### src/rtl/pc_branch_unit_pkg.sv
// Shared definitions for the PC/branch unit: branch condition encodings
// and the flush counter width.
package pc_branch_unit_pkg;

  // branch_cond encodings; 3'b010 and 3'b011 are reserved (never taken)
  typedef enum logic [2:0] {
    BR_EQ  = 3'b000,
    BR_NE  = 3'b001,
    BR_LT  = 3'b100,
    BR_GE  = 3'b101,
    BR_LTU = 3'b110,
    BR_GEU = 3'b111
  } br_cond_e;

  // Flush counter holds FLUSH_CYCLES in the range 1..7
  localparam int unsigned FLUSH_CNT_W = 3;

endpackage

### src/rtl/pc_branch_unit_branch_cond_eval.sv
// Combinational branch condition evaluator: maps a condition select and
// the ULA flags to a single "condition holds" bit.
module branch_cond_eval
  import pc_branch_unit_pkg::*;
(
  input  logic [2:0] cond,
  input  logic       zero,
  input  logic       less,
  input  logic       less_u,
  output logic       cond_true
);

  // Decode the selected condition; reserved encodings are never true
  always_comb begin
    cond_true = 1'b0;
    case (cond)
      BR_EQ:   cond_true = zero;
      BR_NE:   cond_true = ~zero;
      BR_LT:   cond_true = less;
      BR_GE:   cond_true = ~less;
      BR_LTU:  cond_true = less_u;
      BR_GEU:  cond_true = ~less_u;
      default: cond_true = 1'b0;
    endcase
  end

endmodule

### src/rtl/pc_branch_unit.sv
// Program counter and redirect unit: selects the next PC among sequential,
// branch, jump and register targets, raises a multi-cycle flush after a
// taken redirect and keeps a saturating taken-redirect counter.
module pc_branch_unit
  import pc_branch_unit_pkg::*;
#(
  parameter int unsigned           WIDTH        = 32,
  parameter logic [WIDTH-1:0]      RESET_PC     = '0,
  parameter int unsigned           PC_INC       = 1,
  parameter int unsigned           FLUSH_CYCLES = 1,
  parameter int unsigned           CNT_WIDTH    = 16
) (
  input  logic                 clk,
  input  logic                 reset,
  input  logic                 stall,
  input  logic                 branch,
  input  logic [2:0]           branch_cond,
  input  logic                 jump,
  input  logic                 jump_reg,
  input  logic                 zero,
  input  logic                 less,
  input  logic                 less_u,
  input  logic [WIDTH-1:0]     imm_target,
  input  logic [WIDTH-1:0]     jump_target,
  input  logic [WIDTH-1:0]     reg_target,
  output logic [WIDTH-1:0]     pc,
  output logic [WIDTH-1:0]     pc_seq,
  output logic                 taken,
  output logic                 flush,
  output logic [CNT_WIDTH-1:0] taken_count
);

  localparam logic [FLUSH_CNT_W-1:0] FLUSH_LOAD = FLUSH_CNT_W'(FLUSH_CYCLES);

  logic [FLUSH_CNT_W-1:0] flush_cnt;
  logic [FLUSH_CNT_W-1:0] flush_cnt_next;
  logic                   shadow;
  logic                   cond_true;
  logic [WIDTH-1:0]       target;

  assign pc_seq = pc + WIDTH'(PC_INC);

  branch_cond_eval u_cond_eval (
    .cond      (branch_cond),
    .zero      (zero),
    .less      (less),
    .less_u    (less_u),
    .cond_true (cond_true)
  );

  // Redirect decision and target select; instructions in the flush shadow are ignored
  always_comb begin
    shadow = (flush_cnt != '0);
    taken  = ~stall & ~shadow & (jump_reg | jump | (branch & cond_true));
    target = imm_target;
    if (jump_reg)  target = reg_target;
    else if (jump) target = jump_target;
  end

  // Flush counter next value: load on taken, count down on unstalled cycles
  always_comb begin
    flush_cnt_next = flush_cnt;
    if (taken)                         flush_cnt_next = FLUSH_LOAD;
    else if (shadow && !stall)         flush_cnt_next = flush_cnt - 1'b1;
  end

  // Program counter register
  always_ff @(posedge clk) begin
    if (reset)       pc <= RESET_PC;
    else if (!stall) pc <= taken ? target : pc_seq;
  end

  // Flush counter and registered flush; flush tracks the counter being nonzero
  always_ff @(posedge clk) begin
    if (reset) begin
      flush_cnt <= '0;
      flush     <= 1'b0;
    end else begin
      flush_cnt <= flush_cnt_next;
      flush     <= (flush_cnt_next != '0);
    end
  end

  // Saturating count of taken redirects
  always_ff @(posedge clk) begin
    if (reset)                              taken_count <= '0;
    else if (taken && (taken_count != '1))  taken_count <= taken_count + 1'b1;
  end

endmodule

### config.mk
export PLATFORM = asap7
export DESIGN_NAME = pc_branch_unit
export DESIGN_NICKNAME = d
export VERILOG_FILES = /design/src/rtl/pc_branch_unit_pkg.sv /design/src/rtl/pc_branch_unit_branch_cond_eval.sv /design/src/rtl/pc_branch_unit.sv
export SDC_FILE = /design/constraint.sdc
export NUM_CORES = 1
export LEC_CHECK = 0
export BUFFER_PORTS_ARGS = -buffer_cell BUFx2_ASAP7_75t_R
export CAP_MARGIN = 20
export CORE_UTILIZATION = 40
export CORNER = WC
export CTS_BUF_LIST = BUFx8_ASAP7_75t_R
export DETAILED_ROUTE_END_ITERATION = 12
export PLACE_DENSITY = 0.66
export SLEW_MARGIN = 20
export SYNTH_ARGS = -nofsm -noshare
export SYNTH_HDL_FRONTEND = slang
export SYNTH_HIERARCHICAL = 1
export SYNTH_MINIMUM_KEEP_SIZE = 0
export SYNTH_SLANG_ARGS = --single-unit
### constraint.sdc
# times in ps, capacitances in fF
create_clock -name clk -period 1330 [get_ports clk]
set_clock_uncertainty 10 [all_clocks]
set_input_delay 133 -clock clk [delete_from_list [all_inputs] [get_ports clk]]
set_output_delay 133 -clock clk [all_outputs]
set_load 1 [all_outputs]
Yosys cells after proc, flatten, opt, wreduce, memory -nomap -nowiden
Cells that the tools add are included.

word-level totals
  flip-flop bits (word level) = 52
  input port bits = 108
  output and inout bits = 82
  word-level logic and storage cells = 35

cells by class
  $add $sub $neg = 3
  equal/unequal tests = 6
  multiplexer cells = 6
  bitwise gates (word level) = 10
  reductions and logical operators = 6

operator list
  operator               count
  $mux 32                3
  $add 32x1->32 const B  1
  $add 16x1->16 const B  1
  $ne 16x16->1 const B   1
  $eq 3x3->1 const B     4
  $mux 3                 2
  $pmux 1 s6             1
  $reduce_bool 3->1      2
  $not 1->1              5
  $and 1x1->1            3
  $eq 3x1->1 const B     1
  $logic_not 3->1        1
  $sub 3x1->3 const B    1
  $logic_and 1x1->1      2
  $or 1x1->1             2
  $logic_not 1->1        1

Depth between registers and ports, before layout
Gate-level depths: netlist of the first run.

  word-level depth = 7
  depth in mapped cells = 11
  depth with buffers taken out = 10

Modules after synthesis
Netlist of the first run, hierarchy kept.

by module, submodules not included
  module            times used  cells an instance  area an instance (µm²)  sequential area each (µm²)
  pc_branch_unit    1           553                61.353                  15.163
  branch_cond_eval  1           9                  0.933                   0.000

Worst setup path after synthesis of the first run
Ideal clock, no wire load.

  path type = input to output
  start = input branch_cond[0]
  end = output taken
  arrival = 484.7 ps
  required time = 1187.0 ps
  path slack = 702.3 ps
  cell stages on the path = 8
  path buffers = 2
  cells stage by stage = XOR2x2 AND3x1 OR3x2 AOI211x1 OR4x1 INVx1 BUFx2 BUFx2

between the ends
  word-level cells in the longest chain between the ends = 5
  elaborated cells between the ends (all ways) = 10
  classes of those cells = eq/ne (5); mux (1); bitwise (3); reduce/logical (1)

RTL lines
  element                             line                                   RTL
  start, declared                     pc_branch_unit.sv:17                   input logic [2:0] branch_cond,
  $eq 3x3->1 (tied with other cells)  pc_branch_unit_branch_cond_eval.sv:16  case (cond)
  $pmux 1 s6 (*)                      pc_branch_unit_branch_cond_eval.sv:16
  net cond_true                       pc_branch_unit.sv:38                   logic cond_true;
  $and 1x1->1 (*)                     pc_branch_unit.sv:54                   taken = ~stall & ~shadow & (jump_reg | jump | (branch & cond_true));
  $or 1x1->1 (*)                      pc_branch_unit.sv:54
  $and 1x1->1 (*)                     pc_branch_unit.sv:54
  end, declared                       pc_branch_unit.sv:28                   output logic taken,

The timed path passes the listed nets; every way through them passes the cells marked *.

Worst setup path after layout of the first run
Ends and elaborated chain as after synthesis.

==> results of run 1 <==
==> synthesized netlist by cell type (2+ instances only) <==
cell	n
OR3x1	31
NAND2x1	29
OA211x2	28
XNOR2x2	23
AND4x1	3
OR3x2	2
NOR2x1	8
AOI211x1	5
XOR2x2	4
AND3x1	13
NOR3x1	5
BUFx6f	4
OR5x1	3
AND2x2	66
AOI21x1	9
BUFx3	2
XNOR2x1	3
BUFx2	49
OR4x1	16
AO21x1	90
INVx1	63
AO32x1	7
OAI21x1	8
DFFHQNx1	52
OA21x2	13
OR2x2	20
==> kinds of logic (layout without fill, tap and decap cells) <==
family / count (synthesis) / after routing / share of synthesized area [%]
xor+xnor: 30 / 30 / 7.795
flops: 52 / 52 / 24.34
compound gates: 164 / 164 / 27.34
buf+inv: 118 / 267 / 11.38
simple gates: 198 / 198 / 29.14
==> power by group <==
group	switching, mW	total, mW	internal, mW
sequential	0.00233	0.0412	0.0387
clock	0.0129	0.0238	0.0109
combinational	0.0133	0.0317	0.0176
==> cell type report <==
cell class	instances	area [um^2]	share of cell area (%)
clock inverters	3	0.2333	0.3060
clock buffers	5	0.8748	1.148
well taps	90	2.624	3.443
repair buffers	196	14.52	19.05
multi-input cells	392	40.04	52.52
inverters	63	2.770	3.634
flip-flops and latches	52	15.16	19.89
==> registers in the layout, summed over array words and instances (netlist names) <==
| register | count |
|---|---|
| pc | 32 |
| taken_count | 16 |
| flush_cnt | 3 |
| flush | 1 |
==> worst max-delay path by stage <==
stage	depth (start not counted)	to	start
2_1_floorplan	8	taken	branch_cond[0]
6_report	11	taken	branch_cond[0]
5_1_grt	11	taken	branch_cond[0]
3_5_place_dp	12	taken_count[15]$_SDFFE_PP0P_	branch_cond[0]
3_3_place_gp	12	taken_count[13]$_SDFFE_PP0P_	branch_cond[0]
4_1_cts	9	taken	branch_cond[0]
==> per-stage QoR <==
stage	instances	power, mW
final	801	0.09664
after global routing	801	0.09941
after CTS	799	0.09642
after detailed placement	791	0.07391
after global placement	791	0.07366
after floorplan	562	0.06485
==> layer usage <==
metal / up-vias / share of wire (%)
M1: 2178 / -
M2: 2802 / 39
M3: 413 / 42
M4: 118 / 12
M5: 0 / 6.5
M6: 0 / 0
M7: - / 0
==> summary.md, run 1 <==
| Metric | Value |
|---|---|
| Cell Pwr Density | `1268 nW/um^2` |
| Post-synthesis sequential area ratio | `approximately 24%` |
| Number of H-tree branching levels | `2` |
| Max VDD drop | `around 0.00047 V` |
| Hold violation count in the final report | `0` |
| Lkg Pwr | `998.7 nW` |
| Cell-by-cell trace of the critical path | `BUFx2 -> XOR2x2 -> AND3x1 -> OR3x2 -> AOI211x1 -> OR4x1 -> BUFx2 -> INVx2 -> BUFx12 -> BUFx6f -> BUFx2` |
| Clock input transition at the sequential cells of the worst setup and hold paths | `around 30 ps` |
| End of the worst hold path | `taken_count[15]$_SDFFE_PP0P_` |
| Global-route congestion overflow total | `0` |
| Root buffer cell | `BUFx8` |
| Routed M4 length | `just over 200 um` |
| Clock latency reported for the late side of the worst-skew pair | `just over 70 ps` |
| DRC violation count after routing | `0` |
| Relative max-transition margin | `between 30 and 40%` |
| M2 Resource Use GR | `between 20% and 30%` |
| Floorplan die width | `roughly 14 um` |
| All-Layer GR Usage | `9.735%` |
| Fraction of layout cells with a size suffix above 1 | `51.34%` |
| DIE AREA | `about 210 um^2` |
| Path depth of the worst reg2reg path | `9` |
| Starting Density | `between 40% and 50%` |
| Most common cell on crit path | `BUFx2` |
| Number of global-route vias before repair | `~5.1k` |
| R2R Path End | `pc[15]$_SDFFE_PP0N_` |
| Worst endpoint required time | `approximately 1200 ps` |
| IO Count | `190` |
| Clk sink count | `52` |
| Reg-to-reg slack, setup | `~700 ps` |
| Flop and latch count out of synthesis | `52` |
| Number of fill cells | `between 800 and 900` |
| Average routed wire per standard cell | `2.140 um` |
| Drt via density | `between 6 and 7` |
| Setup-failing EPs final | `0` |
| Worst Setup Path Type | `primary input to primary output` |
| Worst Setup Slack, final | `520.5 ps` |
| Synthesized area per cell | `0.1108 um^2` |
| Max_cap viols | `0` |
| Critical Path Source Type | `primary input` |
| NumNets Final | `a little over 800` |
| Clock tree from TritonCTS | `done` |
| Core area | `150.9 um^2` |
| Total non-filler cell area in the finished layout | `between 70 and 80 um^2` |
| Max-slew violation count | `0` |
| Synthesized instance count | `about 560` |
| Inserted Clock Buffers | `5` |
| Number of buffers added on ports | `approximately 190` |
| Share of flip-flops with an asynchronous set or reset after synthesis | `0%` |
| Global-route wire length before repair | `roughly 2600 um` |
| Dominant synthesized flop cell | `DFFHQNx1` |
| Final wirelength | `approximately 1700 um` |
| CP arrival | `around 670 ps` |
| Layout area overhead | `22.38%` |
| Inserted Diodes | `0` |
| Proportion of netlist area held by the largest area contributor | `24.34%` |
| Post-synthesis instance area | `roughly 62 um^2` |
| Number of DRC markers after the initial detailed-route iteration | `91` |
| Maximum fanout along the worst path | `32` |
| Post-synth top area cell | `DFFHQNx1` |
| Setup repair bufs after CTS | `0` |
| Biggest cell delay along the critical path | `between 80 and 90 ps` |
| Top area cells in the synthesized netlist | `DFFHQNx1 24%, AO21x1 13%, AND2x2 9.3%` |
| Cell depth of the worst min-delay path | `1` |
| Class of the worst hold path | `flip-flop to flip-flop` |
| Final core utilization | `between 50% and 60%` |
| Largest net degree at the start of global routing | `42` |
| Number of iterations in the first detailed-routing pass | `4` |
| Total nets after synthesis | `670` |
| Slowest-stage cell, CP | `BUFx2` |
| Amount of wire on M3 after detailed routing | `just over 700 um` |
| Placed instance area | `74.74 um^2` |
| Count of yosys warnings during synthesis | `33` |
| Min Tclk post-route | `between 800 and 900 ps` |
| Number of distinct standard cells referenced by the synthesized netlist | `32` |
| Worst Setup Slack post-DPL | `between 400 and 500 ps` |
| Hold buffers post-CTS | `0` |
| M3 track demand over resource in global routing | `17.03%` |
| Post-route M2 wirelength | `669 um` |
| Cell family with the largest share of critical-path delay | `buffers and inverters` |
| Most utilized layer in the global route result | `M2` |
| Buffer levels on the longest clock path | `2` |
| Die Y-Extent | `~14 um` |
| Startpoint of the worst register-to-register path | `flush_cnt[1]$_SDFF_PP0_` |
| Via count | `approximately 5.5k` |
| Unrepaired setup endpoints after global routing | `false` |
| Detailed placement HPWL | `1385 um` |
| Number of buffer and inverter instances along the worst setup path | `6` |
| Run status | `completed` |
| Number of nets still failing antenna checks after routing | `0` |
| Period Utilization, post-route | `about three fifths` |
| Most common cell after layout, fill and taps aside | `BUFx2` |
| M4 Track Usage GR | `under 10%` |
| Hold slack final | `between 70 and 80 ps` |
| Most frequent cells in the layout | `194 x BUFx2, 90 x AO21x1, 66 x AND2x2` |
| Setup_tns | `0 ps` |
| Row Count | `between 40 and 50` |
| Actual transition at the worst max-transition pin | `roughly 210 ps` |
| Number of gates given a new drive strength after cts | `0` |
| Kind of capture point of the worst setup path | `primary output` |
| RD Place Congestion | `slightly below 0.6` |
| Fmax achieved | `between 1 and 1.5 GHz` |
| Startpoint of the most critical hold path | `taken_count[15]$_SDFFE_PP0P_` |
Note: power is estimated with default switching activity, not from simulation.
==> run 2: changes to the inputs <==
--- a/config.mk
+++ b/config.mk
@@ -11,7 +11,7 @@
 export CORNER = WC
 export CTS_BUF_LIST = BUFx8_ASAP7_75t_R
 export DETAILED_ROUTE_END_ITERATION = 12
-export PLACE_DENSITY = 0.66
+export PLACE_DENSITY = 0.68
 export SLEW_MARGIN = 20
 export SYNTH_ARGS = -nofsm -noshare
 export SYNTH_HDL_FRONTEND = slang
==> constraint.sdc (replaced) <==
# times in ps, capacitances in fF
create_clock -name clk -period 690 [get_ports clk]
set_clock_uncertainty 10 [all_clocks]
set_input_delay 69 -clock clk [delete_from_list [all_inputs] [get_ports clk]]
set_output_delay 69 -clock clk [all_outputs]
set_load 1 [all_outputs]
==> run 2 against run 1 <==
Hold slack worse by 15 ps. Setup slack worse by 500 ps. Highest routed layer unchanged. Critical path depth is 5 lower. Count of clock-buffer cells in the layout increased by 1. Non-clock buffer count increased by 7. Wire length increased by 2.0%. Critical path type is now flip-flop to primary output. Register-to-register slack worse by 570 ps.
==> summary.md, run 2 (synthesized netlist as in run 1, its figures left out) <==
| Metric | Value |
|---|---|
| Relative max-transition margin | `roughly 31%` |
| Row Count | `45` |
| M2 Resource Use GR | `around 22%` |
| Setup-failing EPs final | `0` |
| Flip-flop count of the largest register after layout | `32` |
| NumNets Final | `825` |
| Max-slew violation count | `0` |
| Critical Path Source Type | `flip-flop` |
| Final core utilization | `51.00%` |
| Number of global-route vias before repair | `5,474` |
| Fraction of layout cells with a size suffix above 1 | `roughly 52%` |
| M4 Track Usage GR | `under 10%` |
| Most common cell after layout, fill and taps aside | `BUFx2` |
| Actual transition at the worst max-transition pin | `approximately 220 ps` |
| Setup_tns | `0 ps` |
| Largest net degree at the start of global routing | `39` |
| Class of the worst hold path | `primary input to flip-flop` |
| Min Tclk post-route | `~670 ps` |
| Number of H-tree branching levels | `2` |
| Hold violation count in the final report | `0` |
| Die Y-Extent | `about 14 um` |
| Number of fill cells | `865` |
| DRC violation count after routing | `0` |
| M3 track demand over resource in global routing | `a little under a fifth` |
| Number of buffer and inverter instances along the worst setup path | `1` |
| Global-route wire length before repair | `about 2700 um` |
| Floorplan die width | `about 14 um` |
| Most frequent cells in the layout | `200 x BUFx2, 90 x AO21x1, 66 x AND2x2` |
| Biggest cell delay along the critical path | `approximately 100 ps` |
| Clock input transition at the sequential cells of the worst setup and hold paths | `between 20 and 30 ps` |
| CP arrival | `between 500 and 600 ps` |
| All-Layer GR Usage | `about a tenth` |
| Lkg Pwr | `1007 nW` |
| Inserted Diodes | `0` |
| Worst Setup Slack post-DPL | `between 70 and 80 ps` |
| Cell Pwr Density | `2488 nW/um^2` |
| Layout area overhead | `23.57%` |
| Drt via density | `6.853` |
| Final wirelength | `about 1700 um` |
| Final cell count without fillers | `808` |
| Run status | `completed` |
| DIE AREA | `around 210 um^2` |
| Period Utilization, post-route | `between 90% and 100%` |
| Kind of capture point of the worst setup path | `primary output` |
| RD Place Congestion | `0.5658` |
| Clock tree from TritonCTS | `done` |
| Clock latency reported for the late side of the worst-skew pair | `around 73 ps` |
| Number of DRC markers after the initial detailed-route iteration | `124` |
| Number of nets still failing antenna checks after routing | `0` |
| Total chip power | `0.1915 mW` |
| IO Count | `190` |
| Starting Density | `between 40 and 50%` |
| Worst Setup Path Type | `flip-flop to primary output` |
| Average routed wire per standard cell | `about 2.2 um` |
| Cell family with the largest share of critical-path delay | `simple AND/OR/NAND/NOR gates` |
| Clk sink count | `52` |
| Number of buffers added on ports | `about 190` |
| Buffer levels on the longest clock path | `2` |
| Hold slack final | `59.51 ps` |
| Maximum fanout along the worst path | `9` |
| Unrepaired setup endpoints after global routing | `false` |
| Number of placed instances, taps included | `between 700 and 800` |
| Worst Setup Slack, final | `about 19 ps` |
| Global-route congestion overflow total | `0` |
| Register with the most flip-flops | `pc` |
| Fmax achieved | `1.489 GHz` |
| Most utilized layer in the global route result | `M2` |
| Number of iterations in the first detailed-routing pass | `4` |
| Multi-input gate area | `between 40 and 50 um^2` |
| Worst endpoint required time | `between 600 and 700 ps` |
| Top flop regs | `pc: 32 flops, taken_count: 16 flops, flush_cnt: 3 flops` |
| Max VDD drop | `about 0.001 V` |
| Core area | `approximately 150 um^2` |
| Root buffer cell | `BUFx8` |
| Slowest-stage cell, CP | `OR5x2` |
| Hold buffers post-CTS | `0` |
| Cell-by-cell trace of the critical path | `OR5x2 -> OR4x2 -> OR3x2 -> OR3x1 -> XNOR2x1 -> BUFx2` |
| Max_cap viols | `0` |
| Via count | `5,537` |
| Placed instance area | `75.12 um^2` |
| Inserted Clock Buffers | `5` |
| Total non-filler cell area in the finished layout | `a little under 80 um^2` |
| Sequential cell area | `roughly 15 um^2` |
| Detailed placement HPWL | `1431 um` |
run 2: where the power goes:
| part | total, mW | internal (mW) | switching (mW) |
|---|---|---|---|
| logic | 0.0613 | 0.0339 | 0.0266 |
| registers | 0.0790 | 0.0746 | 0.00428 |
| clock network | 0.0512 | 0.0250 | 0.0261 |
| total | 0.191 | 0.133 | 0.0570 |
run 2: layer usage:
| metal | vias up | wire, um |
|---|---|---|
| M1 | 2191 | - |
| M2 | 2813 | 648 |
| M3 | 417 | 770 |
| M4 | 116 | 210 |
| M5 | 0 | 119 |
| M6 | 0 | 0 |
| M7 | - | 0 |
run 2: timing repair:
action                     4_1_cts  5_1_grt
gates resized for setup          2        1
pin swaps                        0        0
cloned                           0        0
setup buffers                    0        2
setup endpoints to repair        4        3
run 2: layout make-up:
type | count | area share [%]
clock buffers | 6 | 1.364
clock inverters | 2 | 0.3031
inverters | 63 | 3.599
multi-input cells | 392 | 52.23
flip-flops and latches | 52 | 19.70
well taps | 90 | 3.410
repair buffers | 203 | 19.40
run 2: path summary, 6_finish.rpt:
path / startpoint / endpoint / slack [ps] / cells past startpoint
max: pc[4]$_SDFFE_PP0N_ / pc_seq[29] / 19 / 6
max reg2reg: pc[4]$_SDFFE_PP0N_ / pc[31]$_SDFFE_PP0N_ / 134 / 6
min: reset / taken_count[15]$_SDFFE_PP0P_ / 60 / 2
min reg2reg: taken_count[15]$_SDFFE_PP0P_ / taken_count[15]$_SDFFE_PP0P_ / 77 / 1
==> run 3: changes to the inputs <==
==> constraint.sdc (replaced) <==
# times in ps, capacitances in fF
create_clock -name clk -period 690 [get_ports clk]
set_clock_uncertainty 10 [all_clocks]
set_input_delay 103.5 -clock clk [delete_from_list [all_inputs] [get_ports clk]]
set_output_delay 103.5 -clock clk [all_outputs]
set_load 1 [all_outputs]
==> run 3 against run 2 <==
Final cell count rose by 0.99%. Flip-flop and latch count did not move. Largest cell class unchanged. Clock power decreased by 7.8%. Global-route usage barely moved. Count of clock-buffer cells in the layout is 1 lower.
==> summary.md, run 3 (synthesized netlist as in run 1, its figures left out) <==
| Metric | Value |
|---|---|
| Run status | `completed` |
| Buffer levels on the longest clock path | `2` |
| Period Utilization, post-route | `around 100%` |
| Max VDD drop | `approximately 0.0010 V` |
| Fraction of layout cells with a size suffix above 1 | `between 50% and 60%` |
| Flip-flop count of the largest register after layout | `32` |
| CP arrival | `around 560 ps` |
| Die Y-Extent | `14.48 um` |
| All-Layer GR Usage | `10.06%` |
| Final wirelength | `between 1500 and 2000 um` |
| Average routed wire per standard cell | `roughly 2.2 um` |
| Share of total power in combinational logic | `around a third` |
| RD Place Congestion | `about 0.58` |
| Worst Setup Slack, final | `around 12 ps` |
| Largest net degree at the start of global routing | `53` |
| Hold violation count in the final report | `0` |
| Net switching fraction of the power | `30.18%` |
| Number of H-tree branching levels | `2` |
| Worst Setup Slack post-DPL | `48.42 ps` |
| Via count | `between 5k and 6k` |
| Global-route congestion overflow total | `0` |
| Max-slew violation count | `0` |
| Setup-failing EPs final | `0` |
| Detailed placement HPWL | `around 1400 um` |
| Number of DRC markers after the initial detailed-route iteration | `160` |
| Global-route wire length before repair | `2693 um` |
| Fmax achieved | `between 1 and 1.5 GHz` |
| Register with the most flip-flops | `pc` |
| Starting Density | `41.28%` |
| Min Tclk post-route | `about 680 ps` |
| Core area | `approximately 150 um^2` |
| Inserted Diodes | `0` |
| Inserted Clock Buffers | `5` |
| Root buffer cell | `BUFx8` |
| Worst endpoint required time | `a little under 600 ps` |
| Drt via density | `about 7.0` |
| Int Pwr | `about 0.13 mW` |
| Psw | `roughly 0.057 mW` |
| Critical Path Source Type | `flip-flop` |
| Floorplan die width | `roughly 14 um` |
| DRC violation count after routing | `0` |
| Actual transition at the worst max-transition pin | `approximately 230 ps` |
| Layout area overhead | `24.13%` |
| Part of the power in registers | `a little over two fifths` |
| Clock input transition at the sequential cells of the worst setup and hold paths | `approximately 30 ps` |
| Row Count | `45` |
| Worst Setup Path Type | `flip-flop to primary output` |
| Kind of capture point of the worst setup path | `primary output` |
| Clk sink count | `between 50 and 60` |
| Max_cap viols | `0` |
| Number of buffers added on ports | `189` |
| Clock group share of total power | `around 25%` |
| DIE AREA | `around 210 um^2` |
| Number of global-route vias before repair | `~5.4k` |
| NumNets Final | `around 830` |
| Number of nets still failing antenna checks after routing | `0` |
| Clock latency reported for the late side of the worst-skew pair | `roughly 75 ps` |
| Maximum fanout along the worst path | `6` |
| Relative max-transition margin | `just under 30%` |
| Clock tree from TritonCTS | `done` |
| Class of the worst hold path | `flip-flop to flip-flop` |
| Most common cell after layout, fill and taps aside | `BUFx2` |
| Cell Pwr Density | `~2400 nW/um^2` |
| Top flop regs | `pc: 32 flops, taken_count: 16 flops, flush_cnt: 3 flops` |
| Most frequent cells in the layout | `209 x BUFx2, 90 x AO21x1, 66 x AND2x2` |
| Setup_tns | `0 ps` |
| Number of iterations in the first detailed-routing pass | `5` |
| IO Count | `190` |
| Lkg Pwr | `between 1000 and 1500 nW` |
## run 3: layout make-up
cell class | instances | area [um^2]
clock buffers | 5 | 0.8748
clock inverters | 3 | 0.2770
fillers | 805 | 73.59
inverters | 63 | 2.785
multi-input cells | 392 | 40.18
flip-flops and latches | 52 | 15.16
well taps | 90 | 2.624
repair buffers | 211 | 15.41
## run 3: final timing paths
check	startpoint	endpoint	slack [ps]	depth (start not counted)
worst min-delay path	taken_count[15]$_SDFFE_PP0P_	taken_count[15]$_SDFFE_PP0P_	77	1
worst max register to register	pc[2]$_SDFFE_PP0N_	pc[21]$_SDFFE_PP0N_	167	7
worst max-delay path	pc[4]$_SDFFE_PP0N_	pc_seq[25]	12	6
worst min register to register	taken_count[15]$_SDFFE_PP0P_	taken_count[15]$_SDFFE_PP0P_	77	1
## run 3: critical path: stages (launching register included)
cell and delay (ps):
DFFHQNx1 90, OR5x2 104, OR4x1 73, OR3x2 77, OR4x1 68, XNOR2x2 49, BUFx2 29
## run 3: repair_timing
action	4_1_cts	5_1_grt
endpoints found under the setup margin	4	4
pin swaps	0	2
gates resized for setup	2	0
hold buffers	0	0
setup buffers	1	7
## run 3: power groups by stage
| stage | Combinational (mW) | Sequential [mW] | Clock [mW] |
|---|---|---|---|
| 3_3_place_gp | 0.0607 | 0.0812 | 0 |
| 6_report | 0.0619 | 0.0786 | 0.0472 |
| 3_5_place_dp | 0.0612 | 0.0812 | 0 |
| 2_1_floorplan | 0.0436 | 0.0806 | 0 |
| 4_1_cts | 0.0616 | 0.0786 | 0.0477 |
| 5_1_grt | 0.0650 | 0.0788 | 0.0495 |
## run 3: per-layer routing
metal / up-vias / track usage (%) / wire [um]
M2: 2894 / 21.45 / 636
M3: 490 / 19.18 / 782
M5: 0 / 3.694 / 106
M4: 127 / 4.942 / 244
M7: - / 0 / 0
M6: 0 / 0 / 0
M1: 2208 / - / -
## run 3: stage by stage
| stage | std cells | utilization, % | total power [mW] | hold WS (ps) | instance area (um^2) |
|---|---|---|---|---|---|
| floorplan | 562 | - | 0.1243 | 70.97 | 62.29 |
| global placement | 800 | 49.98 | 0.1419 | 74.93 | 75.42 |
| detailed placement | 800 | 49.98 | 0.1425 | 76.05 | 75.42 |
| CTS | 809 | 50.89 | 0.1880 | 76.77 | 76.79 |
| global route | 816 | 51.24 | 0.1932 | 80.81 | 77.32 |
| finish | 816 | 51.24 | 0.1877 | 76.73 | 77.32 |
